--- src/rtl/float_adder_if.sv ---
// float_adder_if
// Start/done request bus between a controlling FSM and the float_adder.
//   Start_Sig : master -> slave, operation request
//   A, B      : master -> slave, binary32 operands
//   Result    : slave -> master, registered binary32 sum
//   Done_Sig  : slave -> master, {invalid, underflow, overflow, done pulse}
interface float_adder_if;
    logic        Start_Sig;
    logic [31:0] A;
    logic [31:0] B;
    logic [31:0] Result;
    logic [3:0]  Done_Sig;

    modport master (output Start_Sig, A, B, input Result, Done_Sig);
    modport slave  (input Start_Sig, A, B, output Result, Done_Sig);
endinterface

--- src/rtl/float_adder.sv ---
// float_adder
// Multi-cycle IEEE-754 binary32 adder, round-to-nearest-even.
// Stages: capture/unpack (IDLE) -> ALIGN -> ADD -> NORM -> ROUND -> DONE -> WAIT.
// Done_Sig[0] pulses for one cycle on the 5th rising edge after the capture edge,
// together with Result and the status flags Done_Sig[3:1].
// Ports:
//   clk   : clock, rising edge
//   rst_n : asynchronous active-low reset
//   bus   : float_adder_if.slave (Start_Sig, A, B in; Result, Done_Sig out)
// Optional feature macro: FLUSH_TO_ZERO_EN
//   defined   : subnormal inputs read as signed zero, subnormal results are
//               flushed to signed zero (underflow flag still raised)
//   undefined : gradual underflow
module float_adder (
    input  logic         clk,
    input  logic         rst_n,
    float_adder_if.slave bus
);

    typedef enum logic [2:0] {
        ST_IDLE, ST_ALIGN, ST_ADD, ST_NORM, ST_ROUND, ST_DONE, ST_WAIT
    } state_t;

    state_t state_q, state_d;

    // captured operands, unpacked
    logic        sign_a_q, sign_a_d, sign_b_q, sign_b_d;
    logic [7:0]  exp_a_q, exp_a_d, exp_b_q, exp_b_d;
    logic [23:0] man_a_q, man_a_d, man_b_q, man_b_d;
    logic        special_q, special_d, invalid_q, invalid_d;
    logic [31:0] special_res_q, special_res_d;
    // aligned operands
    logic        sign_l_q, sign_l_d, sub_q, sub_d;
    logic [7:0]  exp_l_q, exp_l_d;
    logic [23:0] man_l_q, man_l_d;
    logic [26:0] small_q, small_d;
    // sum: [27] carry, [26:3] significand, [2] guard, [1] round, [0] sticky
    logic [27:0] sum_q, sum_d;
    logic [26:0] norm_q, norm_d;
    logic [9:0]  exp_n_q, exp_n_d;
    logic [31:0] rres_q, rres_d;
    logic [2:0]  rflags_q, rflags_d;
    logic [31:0] result_q, result_d;
    logic [3:0]  done_q, done_d;

    // Unpack and classify the live bus operands; only consumed on the capture edge.
    logic [7:0]  a_exp, b_exp;
    logic        a_nan, b_nan, a_inf, b_inf;
    logic [23:0] a_man, b_man;
    logic [7:0]  a_eexp, b_eexp;

    assign a_exp  = bus.A[30:23];
    assign b_exp  = bus.B[30:23];
    assign a_nan  = (&a_exp) & (|bus.A[22:0]);
    assign b_nan  = (&b_exp) & (|bus.B[22:0]);
    assign a_inf  = (&a_exp) & ~(|bus.A[22:0]);
    assign b_inf  = (&b_exp) & ~(|bus.B[22:0]);
    // a zero exponent field behaves as exponent 1 with no hidden bit
    assign a_eexp = (a_exp == 8'd0) ? 8'd1 : a_exp;
    assign b_eexp = (b_exp == 8'd0) ? 8'd1 : b_exp;
`ifdef FLUSH_TO_ZERO_EN
    assign a_man  = (a_exp == 8'd0) ? 24'd0 : {1'b1, bus.A[22:0]};
    assign b_man  = (b_exp == 8'd0) ? 24'd0 : {1'b1, bus.B[22:0]};
`else
    assign a_man  = {a_exp != 8'd0, bus.A[22:0]};
    assign b_man  = {b_exp != 8'd0, bus.B[22:0]};
`endif

    // Special operands are resolved up front; the result then rides through the
    // remaining stages so the latency is identical to the arithmetic path.
    logic        spec_hit, spec_inv;
    logic [31:0] spec_res;

    always_comb begin
        spec_hit = a_nan | b_nan | a_inf | b_inf;
        spec_inv = a_nan | b_nan | (a_inf & b_inf & (bus.A[31] ^ bus.B[31]));
        if (spec_inv)
            spec_res = 32'h7FC0_0000;
        else if (a_inf)
            spec_res = bus.A;
        else
            spec_res = bus.B;
    end

    // Alignment: order by magnitude, then shift the smaller significand right,
    // keeping guard/round and collapsing everything below into sticky.
    logic        a_big;
    logic [7:0]  exp_big, exp_sml, align_diff;
    logic [23:0] man_big, man_sml;
    logic [49:0] align_shifted;
    logic [26:0] align_small;

    always_comb begin
        a_big         = {exp_a_q, man_a_q} >= {exp_b_q, man_b_q};
        exp_big       = a_big ? exp_a_q : exp_b_q;
        exp_sml       = a_big ? exp_b_q : exp_a_q;
        man_big       = a_big ? man_a_q : man_b_q;
        man_sml       = a_big ? man_b_q : man_a_q;
        align_diff    = exp_big - exp_sml;
        align_shifted = {man_sml, 26'd0} >> align_diff;
        if (align_diff >= 8'd26)
            align_small = {26'd0, |man_sml};
        else
            align_small = {align_shifted[49:24], |align_shifted[23:0]};
    end

    // Normalization: a carry shifts right once; otherwise shift left by the
    // leading-zero count, clamped so the exponent never drops below 1.
    logic [9:0]  lz, max_sh, norm_sh;
    logic [26:0] norm_val;
    logic [9:0]  norm_exp;

    always_comb begin
        lz = 10'd27;
        for (int i = 0; i <= 26; i++) begin
            if (sum_q[i])
                lz = 10'(26 - i);
        end
        max_sh  = {2'b00, exp_l_q} - 10'd1;
        norm_sh = (lz < max_sh) ? lz : max_sh;
        if (sum_q[27]) begin
            norm_val = {sum_q[27:2], sum_q[1] | sum_q[0]};
            norm_exp = {2'b00, exp_l_q} + 10'd1;
        end else begin
            norm_val = sum_q[26:0] << norm_sh;
            norm_exp = {2'b00, exp_l_q} - norm_sh;
        end
    end

    // Round to nearest even and pack; a clear hidden bit means a subnormal
    // (encoded exponent 0) since normalization stopped at exponent 1.
    logic        rnd_inc;
    logic [24:0] rnd_sum;
    logic [23:0] mant_r;
    logic [9:0]  exp_r;
    logic [31:0] rnd_res;
    logic [2:0]  rnd_flags;

    always_comb begin
        rnd_inc = norm_q[2] & (norm_q[1] | norm_q[0] | norm_q[3]);
        rnd_sum = {1'b0, norm_q[26:3]} + {24'd0, rnd_inc};
        if (rnd_sum[24]) begin
            mant_r = rnd_sum[24:1];
            exp_r  = exp_n_q + 10'd1;
        end else begin
            mant_r = rnd_sum[23:0];
            exp_r  = exp_n_q;
        end
        rnd_flags = 3'b000;
        if (special_q) begin
            rnd_res   = special_res_q;
            rnd_flags = {invalid_q, 2'b00};
        end else if (norm_q == 27'd0) begin
            // exact zero is -0 only when both addends were negative
            rnd_res = {sign_a_q & sign_b_q, 31'd0};
        end else if (mant_r[23] && (exp_r >= 10'd255)) begin
            rnd_res   = {sign_l_q, 8'hFF, 23'd0};
            rnd_flags = 3'b001;
        end else if (!mant_r[23]) begin
            rnd_flags = {1'b0, |mant_r[22:0], 1'b0};
`ifdef FLUSH_TO_ZERO_EN
            rnd_res   = {sign_l_q, 31'd0};
`else
            rnd_res   = {sign_l_q, 8'd0, mant_r[22:0]};
`endif
        end else begin
            rnd_res = {sign_l_q, exp_r[7:0], mant_r[22:0]};
        end
    end

    // State register.
    always_ff @(posedge clk or negedge rst_n) begin
        if (!rst_n)
            state_q <= ST_IDLE;
        else
            state_q <= state_d;
    end

    // Next-state logic; WAIT blocks a held Start_Sig from retriggering.
    always_comb begin
        state_d = state_q;
        case (state_q)
            ST_IDLE:  if (bus.Start_Sig) state_d = ST_ALIGN;
            ST_ALIGN: state_d = ST_ADD;
            ST_ADD:   state_d = ST_NORM;
            ST_NORM:  state_d = ST_ROUND;
            ST_ROUND: state_d = ST_DONE;
            ST_DONE:  state_d = ST_WAIT;
            ST_WAIT:  if (!bus.Start_Sig) state_d = ST_IDLE;
            default:  state_d = ST_IDLE;
        endcase
    end

    // Per-state datapath register loads; everything holds unless its stage runs.
    always_comb begin
        sign_a_d      = sign_a_q;
        sign_b_d      = sign_b_q;
        exp_a_d       = exp_a_q;
        exp_b_d       = exp_b_q;
        man_a_d       = man_a_q;
        man_b_d       = man_b_q;
        special_d     = special_q;
        invalid_d     = invalid_q;
        special_res_d = special_res_q;
        sign_l_d      = sign_l_q;
        sub_d         = sub_q;
        exp_l_d       = exp_l_q;
        man_l_d       = man_l_q;
        small_d       = small_q;
        sum_d         = sum_q;
        norm_d        = norm_q;
        exp_n_d       = exp_n_q;
        rres_d        = rres_q;
        rflags_d      = rflags_q;
        result_d      = result_q;
        done_d        = 4'b0000;
        case (state_q)
            ST_IDLE: begin
                if (bus.Start_Sig) begin
                    sign_a_d      = bus.A[31];
                    sign_b_d      = bus.B[31];
                    exp_a_d       = a_eexp;
                    exp_b_d       = b_eexp;
                    man_a_d       = a_man;
                    man_b_d       = b_man;
                    special_d     = spec_hit;
                    invalid_d     = spec_inv;
                    special_res_d = spec_res;
                end
            end
            ST_ALIGN: begin
                sign_l_d = a_big ? sign_a_q : sign_b_q;
                sub_d    = sign_a_q ^ sign_b_q;
                exp_l_d  = exp_big;
                man_l_d  = man_big;
                small_d  = align_small;
            end
            ST_ADD: begin
                if (sub_q)
                    sum_d = {1'b0, man_l_q, 3'b000} - {1'b0, small_q};
                else
                    sum_d = {1'b0, man_l_q, 3'b000} + {1'b0, small_q};
            end
            ST_NORM: begin
                norm_d  = norm_val;
                exp_n_d = norm_exp;
            end
            ST_ROUND: begin
                rres_d   = rnd_res;
                rflags_d = rnd_flags;
            end
            ST_DONE: begin
                result_d = rres_q;
                done_d   = {rflags_q, 1'b1};
            end
            default: ;
        endcase
    end

    // Datapath and output registers.
    always_ff @(posedge clk or negedge rst_n) begin
        if (!rst_n) begin
            sign_a_q      <= 1'b0;
            sign_b_q      <= 1'b0;
            exp_a_q       <= '0;
            exp_b_q       <= '0;
            man_a_q       <= '0;
            man_b_q       <= '0;
            special_q     <= 1'b0;
            invalid_q     <= 1'b0;
            special_res_q <= '0;
            sign_l_q      <= 1'b0;
            sub_q         <= 1'b0;
            exp_l_q       <= '0;
            man_l_q       <= '0;
            small_q       <= '0;
            sum_q         <= '0;
            norm_q        <= '0;
            exp_n_q       <= '0;
            rres_q        <= '0;
            rflags_q      <= '0;
            result_q      <= '0;
            done_q        <= '0;
        end else begin
            sign_a_q      <= sign_a_d;
            sign_b_q      <= sign_b_d;
            exp_a_q       <= exp_a_d;
            exp_b_q       <= exp_b_d;
            man_a_q       <= man_a_d;
            man_b_q       <= man_b_d;
            special_q     <= special_d;
            invalid_q     <= invalid_d;
            special_res_q <= special_res_d;
            sign_l_q      <= sign_l_d;
            sub_q         <= sub_d;
            exp_l_q       <= exp_l_d;
            man_l_q       <= man_l_d;
            small_q       <= small_d;
            sum_q         <= sum_d;
            norm_q        <= norm_d;
            exp_n_q       <= exp_n_d;
            rres_q        <= rres_d;
            rflags_q      <= rflags_d;
            result_q      <= result_d;
            done_q        <= done_d;
        end
    end

    assign bus.Result   = result_q;
    assign bus.Done_Sig = done_q;

endmodule

--- src/flat_wrapper.sv ---
// flat-port wrapper written by rule: the top's interface ports become plain ports
module float_adder_flat 
  (clk, rst_n, bus_Start_Sig, bus_A, bus_B, bus_Result, bus_Done_Sig);
  float_adder_if bus_i ();
  input  logic clk;
  input  logic rst_n;
  input wire logic [$bits(bus_i.Start_Sig)-1:0] bus_Start_Sig;
  input wire logic [$bits(bus_i.A)-1:0] bus_A;
  input wire logic [$bits(bus_i.B)-1:0] bus_B;
  output wire logic [$bits(bus_i.Result)-1:0] bus_Result;
  output wire logic [$bits(bus_i.Done_Sig)-1:0] bus_Done_Sig;
  assign bus_i.Start_Sig = bus_Start_Sig;
  assign bus_i.A = bus_A;
  assign bus_i.B = bus_B;
  assign bus_Result = bus_i.Result;
  assign bus_Done_Sig = bus_i.Done_Sig;
  float_adder u_core (.clk(clk), .rst_n(rst_n), .bus(bus_i));
endmodule
--- config.mk ---
export PLATFORM = ihp-sg13g2
export DESIGN_NAME = float_adder_flat
export DESIGN_NICKNAME = d
export VERILOG_FILES = /design/src/rtl/float_adder_if.sv /design/src/rtl/float_adder.sv /design/src/flat_wrapper.sv
export SDC_FILE = /design/constraint.sdc
export NUM_CORES = 1
export LEC_CHECK = 0
export BUFFER_PORTS_ARGS = -buffer_cell sg13g2_buf_2
export CAP_MARGIN = 20
export CORE_MARGIN = 25
export CORE_UTILIZATION = 55
export DETAILED_ROUTE_END_ITERATION = 12
export MAX_ROUTING_LAYER = Metal4
export PLACE_DENSITY = 0.74
export SYNTH_ARGS = -nofsm -noshare
export SYNTH_HDL_FRONTEND = slang
export SYNTH_SLANG_ARGS = --single-unit
--- constraint.sdc ---
create_clock -name clk -period 3.15 [get_ports clk]
set_input_delay 0.1575 -clock clk [delete_from_list [all_inputs] [get_ports clk]]
set_output_delay 0.1575 -clock clk [all_outputs]
set_load 0.05 [all_outputs]
==> impl_metrics.env, run 1 <==
export IMPL_status="finished, final reports clean"
export IMPL_cpLargestDelayFamily="compound AO/OA/AOI/OAI gates"
export IMPL_critPathMaxFanout=7
export IMPL_yosysSeqAreaShare_pct=36.38
export IMPL_htree_num_levels=3
export IMPL_synth_top_area_share_pct=36.38
export IMPL_clk_pin_slew_ps=30
export IMPL_drt_iter0_markers=1838
export IMPL_rr_worst_depth=17
export IMPL_hold_violations=0
export IMPL_synthCells=2722
export IMPL_first_pass_iters=5
export IMPL_worstHoldPathCells=2
export IMPL_synth_nets=2789
export IMPL_syn_to_final_growth_pct=5.879
export IMPL_cpMaxStageDelayCell="mux4_1"
export IMPL_cts_buffers=47
export IMPL_insertion_delay_ps=320
export IMPL_wl_mm=95.13
export IMPL_fp_coreArea_mm2=0.07253
export IMPL_clock_skew_ps=12.42
export IMPL_worstPathArrival_ps=3220
export IMPL_avgSynthCellArea_um2=14.84
export IMPL_wl_per_cell_um=33.84
export IMPL_portBuffers=102
export IMPL_n_antenna_cell=0
export IMPL_tapCellCount=0
export IMPL_start_util_pct=55.70
export IMPL_drc=0
export IMPL_drv_fanout=0
export IMPL_drive_above_1_share_pct=7.328
export IMPL_max_freq_ghz=0.3288
export IMPL_required_ps=3320
export IMPL_die_y_um=321.0
export IMPL_fin_crit_sh_pct=96.55
export IMPL_synthFlopType="dfrbpq_1"
export IMPL_finalCriticalPeriod_ps=3041
export IMPL_synth_yosys_warnings=1
export IMPL_dp_hpwl_mm=76.44
export IMPL_vias=21000
export IMPL_netlist_top_cells_area="dfrbpq_1 36%, mux2_1 8.7%, mux4_1 6.4%"
export IMPL_grt_pass1_wl_mm=143.7
export IMPL_crit_buf_inv=3
export IMPL_slew_violations=0
export IMPL_grt_max_degree=9
export IMPL_synth_most_common_cell="buf_1"
export IMPL_relSlewSlack_pct=81.37
export IMPL_end_kind="register"
export IMPL_place_congestion=0.7005
export IMPL_critical_path_class="register to register"
export IMPL_cts_buffer_depth=3
export IMPL_syn_cell_area_mm2=0.04040
export IMPL_cp_depth=17
export IMPL_grt_pass1_vias=19870
export IMPL_cts_tree="built"
export IMPL_synth_cell_types=37
export IMPL_root_buffer="buf_8"
export IMPL_maxCapViolCount=0
export IMPL_die_w_um=321.0
export IMPL_synth_common_cells="313 x buf_1, 300 x dfrbpq_1, 262 x o21ai_1"
export IMPL_synth_seq_cells=300
export IMPL_die_area_mm2=0.1031
export IMPL_antenna_found_initial=0
export IMPL_min_path_type="primary input to register"
export IMPL_grt_ovfl_total=0
export IMPL_finalSetupViolCount=0
export IMPL_finalNetCount=2877
export IMPL_worstPathCellList="nand2b_1 -> a221oi_1 -> nor4_1 -> nor4_2 -> o21ai_1 -> a221oi_1 -> buf_1 -> mux2_1 -> nor2_2 -> buf_4 -> buf_2 -> mux4_1 -> a22oi_1 -> o21ai_1 -> or4_1 -> a22oi_1 -> a221oi_1"
export IMPL_numClockSinks=300
export IMPL_worst_pin_slew_ps=467.1
export IMPL_cp_start_kind="register"
export IMPL_drtAntennaViolNets=0
export IMPL_std_cell_rows=71
export IMPL_synth_largest_area_cell="dfrbpq_1"
export IMPL_vias_per_cell=7.471
export IMPL_slowest_delay_ps=280
export IMPL_hold_worst_slack_ps=40.04
export IMPL_grtUsageTotal_pct=16.11
export IMPL_crit_top_cell="a221oi_1"
export IMPL_ios=103
-- area by class of cell --
cell class / instances / area, µm²
clock buffer: 49 / 2027
multi-input combinational: 1856 / 21620
clock inverter: 1 / 10.89
sequential: 300 / 14700
inverter: 183 / 996.1
timing repair buffer: 422 / 3418
fill: 3745 / 29750
-- flip-flops by register name (all words and copies together), names as in the netlist, 3 cells and up --
name	flops
u_core.man_l_q	24
u_core.state_q	3
u_core.bus.Result	32
u_core.sum_q	28
u_core.norm_q	27
u_core.small_q	27
u_core.exp_a_q	8
u_core.rflags_q	3
u_core.rres_q	32
u_core.man_a_q	24
u_core.exp_l_q	8
u_core.special_res_q	32
u_core.exp_b_q	8
u_core.bus.Done_Sig	4
u_core.exp_n_q	10
u_core.man_b_q	24
-- placed cells by master, fill, tap and decap left out, types with 17 or more instances in the layout --
cell type	Yosys	final
xor2_1	26	26
nand4_1	44	44
nand3_1	71	71
mux4_1	68	68
a221oi_1	49	49
nor2b_1	46	45
dfrbpq_1	300	297
a21oi_1	152	151
or2_1	32	32
inv_1	183	183
a21o_1	47	46
nand2_1	239	237
buf_2	40	117
buf_16	1	40
nor4_1	58	52
nor2_1	132	131
a22oi_1	97	97
xnor2_1	62	62
mux2_1	194	193
o21ai_1	262	262
and3_1	17	17
nand2b_1	60	60
and2_1	55	55
nor3_1	89	88
buf_1	313	293
-- per-stage QoR --
| stage | instance area (µm²) | setup slack [ps] | setup TNS, ps | std cells | util, % |
|---|---|---|---|---|---|
| 6_report | 42770 | 108.8 | 0 | 2811 | 58.98 |
| 3_5_place_dp | 40450 | -64.02 | -64.02 | 2743 | 55.77 |
| 5_1_grt | 42770 | -36.37 | -62.42 | 2811 | 58.98 |
| 3_3_place_gp | 40450 | 136.9 | 0 | 2743 | 55.77 |
| 2_1_floorplan | 40400 | 349.8 | 0 | 2722 | - |
| 4_1_cts | 42500 | 2.519 | 0 | 2794 | 58.59 |
-- kinds of logic (layout without fill, tap and decap cells) --
group / Yosys count / after routing / synth area share (%)
DFF: 300 / 300 / 36.38
AOI/OAI and AO/OA: 609 / 609 / 15.21
xor gates and xnor gates: 88 / 88 / 3.162
and+or+nand+nor: 897 / 897 / 19.77
buffers and inverters: 566 / 655 / 10.34
muxes: 262 / 262 / 15.13
-- worst reg2reg max path, delay by kind of cell (launching register included) --
kind,cells,stage delay [ps]
flops,1,230
buf+inv,3,460
compound gates,7,930
simple gates,5,750
mux,2,530
-- worst paths after layout --
| kind | slack [ps] | startpoint | end |
|---|---|---|---|
| worst min-delay path | 40 | bus_A[17] | u_core.man_a_q[17] |
| worst max-delay path | 110 | u_core.man_a_q[0] | u_core.small_q[0] |
| worst max register to register | 110 | u_core.man_a_q[0] | u_core.small_q[0] |
| worst min register to register | 280 | u_core.rflags_q[0] | u_core.bus.Done_Sig[1] |
| min in group asynchronous | 150 | rst_n | u_core.exp_a_q[1] |
| max in group asynchronous | 2010 | rst_n | u_core.sum_q[21] |
-- per-layer routing --
metal | GRT usage [%] | vias to the layer above | wire length [µm]
Metal3 | 17.92 | 1232 | 41170
Metal4 | 0.5984 | 0 | 8061
Metal1 | - | 9924 | -
Metal5 | - | - | 0
Metal2 | 29.35 | 9844 | 45900
-- repair_timing --
action / in CTS / in global routing
pin swaps: 1 / 10
hold buffers: 0 / 1
endpoints found under the hold margin: 0 / 1
resized for setup: 0 / 25
endpoints found under the setup margin: 1 / 89
setup buffers: 1 / 16
Power of run 1 is left out: the tool's default activity adds up to more than one toggle a clock period on the data nets, which glitch-free logic cannot reach.
==> inputs of run 2 (changes only) <==
Settings changed: CORE_MARGIN 25 to unset.
==> run 2 against run 1 <==
  * Critical path depth fell by 1
  * Fmax is 2.7% higher
  * Non-clock buffer count rose by 18
  * Global-route usage increased by 1.7 points
  * First-iteration DRC count increased by 4.1%
  * Utilization grew 0.13 points
  * Worst setup slack improved by 80 ps
  * Die area decreased by 9.1%
  * Sequential cell count is the same
  * Count of clock-buffer cells in the layout unchanged
==> impl_metrics.env, run 2 (synthesized netlist as in run 1, its figures left out) <==
export IMPL_min_path_type="primary input to register"
export IMPL_grt_ovfl_total=0
export IMPL_critPathMaxFanout=8
export IMPL_vias=21260
export IMPL_vias_per_cell=7.515
export IMPL_antenna_found_initial=0
export IMPL_wl_metal2_mm=44.79
export IMPL_n_antenna_cell=0
export IMPL_critical_path_class="register to register"
export IMPL_first_pass_iters=5
export IMPL_grt_pass1_vias=20030
export IMPL_wl_per_cell_um=33.64
export IMPL_layout_common_cells="300 x dfrbpq_1, 297 x buf_1, 262 x o21ai_1"
export IMPL_syn_to_final_growth_pct=6.305
export IMPL_worstPathArrival_ps=3120
export IMPL_drc=0
export IMPL_root_buffer="buf_8"
export IMPL_final_area_mm2=0.04295
export IMPL_std_cell_rows=71
export IMPL_metal3_usage_pct=19.67
export IMPL_grtUsagemetal2_pct=31.96
export IMPL_max_freq_ghz=0.3377
export IMPL_setup_ws_ps=188.5
export IMPL_drive_above_1_share_pct=7.352
export IMPL_dp_hpwl_mm=76.03
export IMPL_portBuffers=102
export IMPL_finalSetupViolCount=0
export IMPL_worst_pin_slew_ps=518.4
export IMPL_die_area_mm2=0.09365
export IMPL_numClockSinks=300
export IMPL_grtUsageTotal_pct=17.80
export IMPL_required_ps=3310
export IMPL_finalCriticalPeriod_ps=2962
export IMPL_cts_buffer_depth=3
export IMPL_finalNetCount=2895
export IMPL_drt_iter0_markers=1913
export IMPL_dr_wl_metal4_mm=9.318
export IMPL_die_y_um=306.0
export IMPL_pre_cts_slack_ps=57.94
export IMPL_maxCapViolCount=0
export IMPL_cts_buffers=47
export IMPL_grt_max_degree=9
export IMPL_wl_mm=95.16
export IMPL_end_kind="register"
export IMPL_insertion_delay_ps=320
export IMPL_drv_fanout=0
export IMPL_clk_pin_slew_ps=30
export IMPL_fin_crit_sh_pct=94.02
export IMPL_cts_tree="built"
export IMPL_fp_coreArea_mm2=0.07266
export IMPL_cp_start_kind="register"
export IMPL_metal3WireLength_mm=41.05
export IMPL_hold_worst_slack_ps=45.38
export IMPL_grt_use_metal4_pct=1.288
export IMPL_drtAntennaViolNets=0
export IMPL_place_congestion=0.7078
export IMPL_htree_num_levels=3
export IMPL_grt_pass1_wl_mm=144.2
export IMPL_hold_violations=0
export IMPL_start_util_pct=55.60
export IMPL_placed_area_mm2=0.04045
export IMPL_busiest_layer="Metal2"
export IMPL_status="finished, final reports clean"
export IMPL_tapCellCount=0
export IMPL_ios=103
export IMPL_die_w_um=306.0
export IMPL_relSlewSlack_pct=79.33
export IMPL_slew_violations=0
export IMPL_final_common_cell="dfrbpq_1"
export IMPL_clock_skew_ps=12.03
-- run 2: cell types whose count changed in the layout (fill, tap and decap cells not counted), moves of 2 or more --
cell           delta
dfrbpq_1          +3
nor4_1            +2
buf_1             +4
buf_2             +8
dfrbpq_2          -3
nor4_2            -2
dlygate4sd3_1     +7
-- run 2: through the flow --
stage / TNS (ps) / util [%] / instances
6_report: 0 / 59.11 / 2829
5_1_grt: -7.800 / 59.11 / 2829
4_1_cts: 0 / 58.60 / 2798
3_5_place_dp: 0 / 55.68 / 2743
3_3_place_gp: 0 / 55.68 / 2743
2_1_floorplan: 0 / - / 2722
-- run 2: layer usage --
| layer | up-vias | part of all wire, % |
|---|---|---|
| Metal5 | - | 0 |
| Metal4 | 0 | 9.8 |
| Metal3 | 1377 | 43 |
| Metal2 | 9931 | 47 |
| Metal1 | 9952 | - |
-- run 2: path summary, 6_finish.rpt --
check,cells after the start,to,start,slack [ps]
min in group asynchronous,2,u_core.man_b_q[11],rst_n,340
setup reg to reg,16,u_core.norm_q[19],u_core.sum_q[11],190
hold reg to reg,1,u_core.bus.Done_Sig[3],u_core.rflags_q[2],270
max in group asynchronous,5,u_core.special_res_q[9],rst_n,1950
setup / recovery,16,u_core.norm_q[19],u_core.sum_q[11],190
hold / removal,2,u_core.man_a_q[22],bus_A[22],50
-- run 2: timing repair --
item                       CTS  global route
setup buffers                0            28
hold buffers                 5             3
gates resized for setup      0            26
setup endpoints to repair    0            67
hold endpoints to repair     5             3
-- run 2: worst max-delay path, stage by stage (launching register included) --
cell      delay, ps
dfrbpq_1        200
nor4_1          240
buf_1           140
and4_2          270
xnor2_1         100
o21ai_1         110
a22oi_1         110
nor3_1          150
o21ai_1         140
a21o_1          210
nand3_1         100
buf_1           170
nand3_1         210
and3_1          140
a221oi_1        190
a221oi_1        160
a221oi_1        180
-- run 2: layout make-up --
cell class	instances	area [µm²]
Sequential cell	300	14700
Fill cell	3826	29710
Inverter	183	996.1
Clock inverter	1	10.89
Timing Repair Buffer	440	3620
Multi-Input combinational cell	1856	21600
Clock buffer	49	2027
Power of run 2 is left out for the same reason.
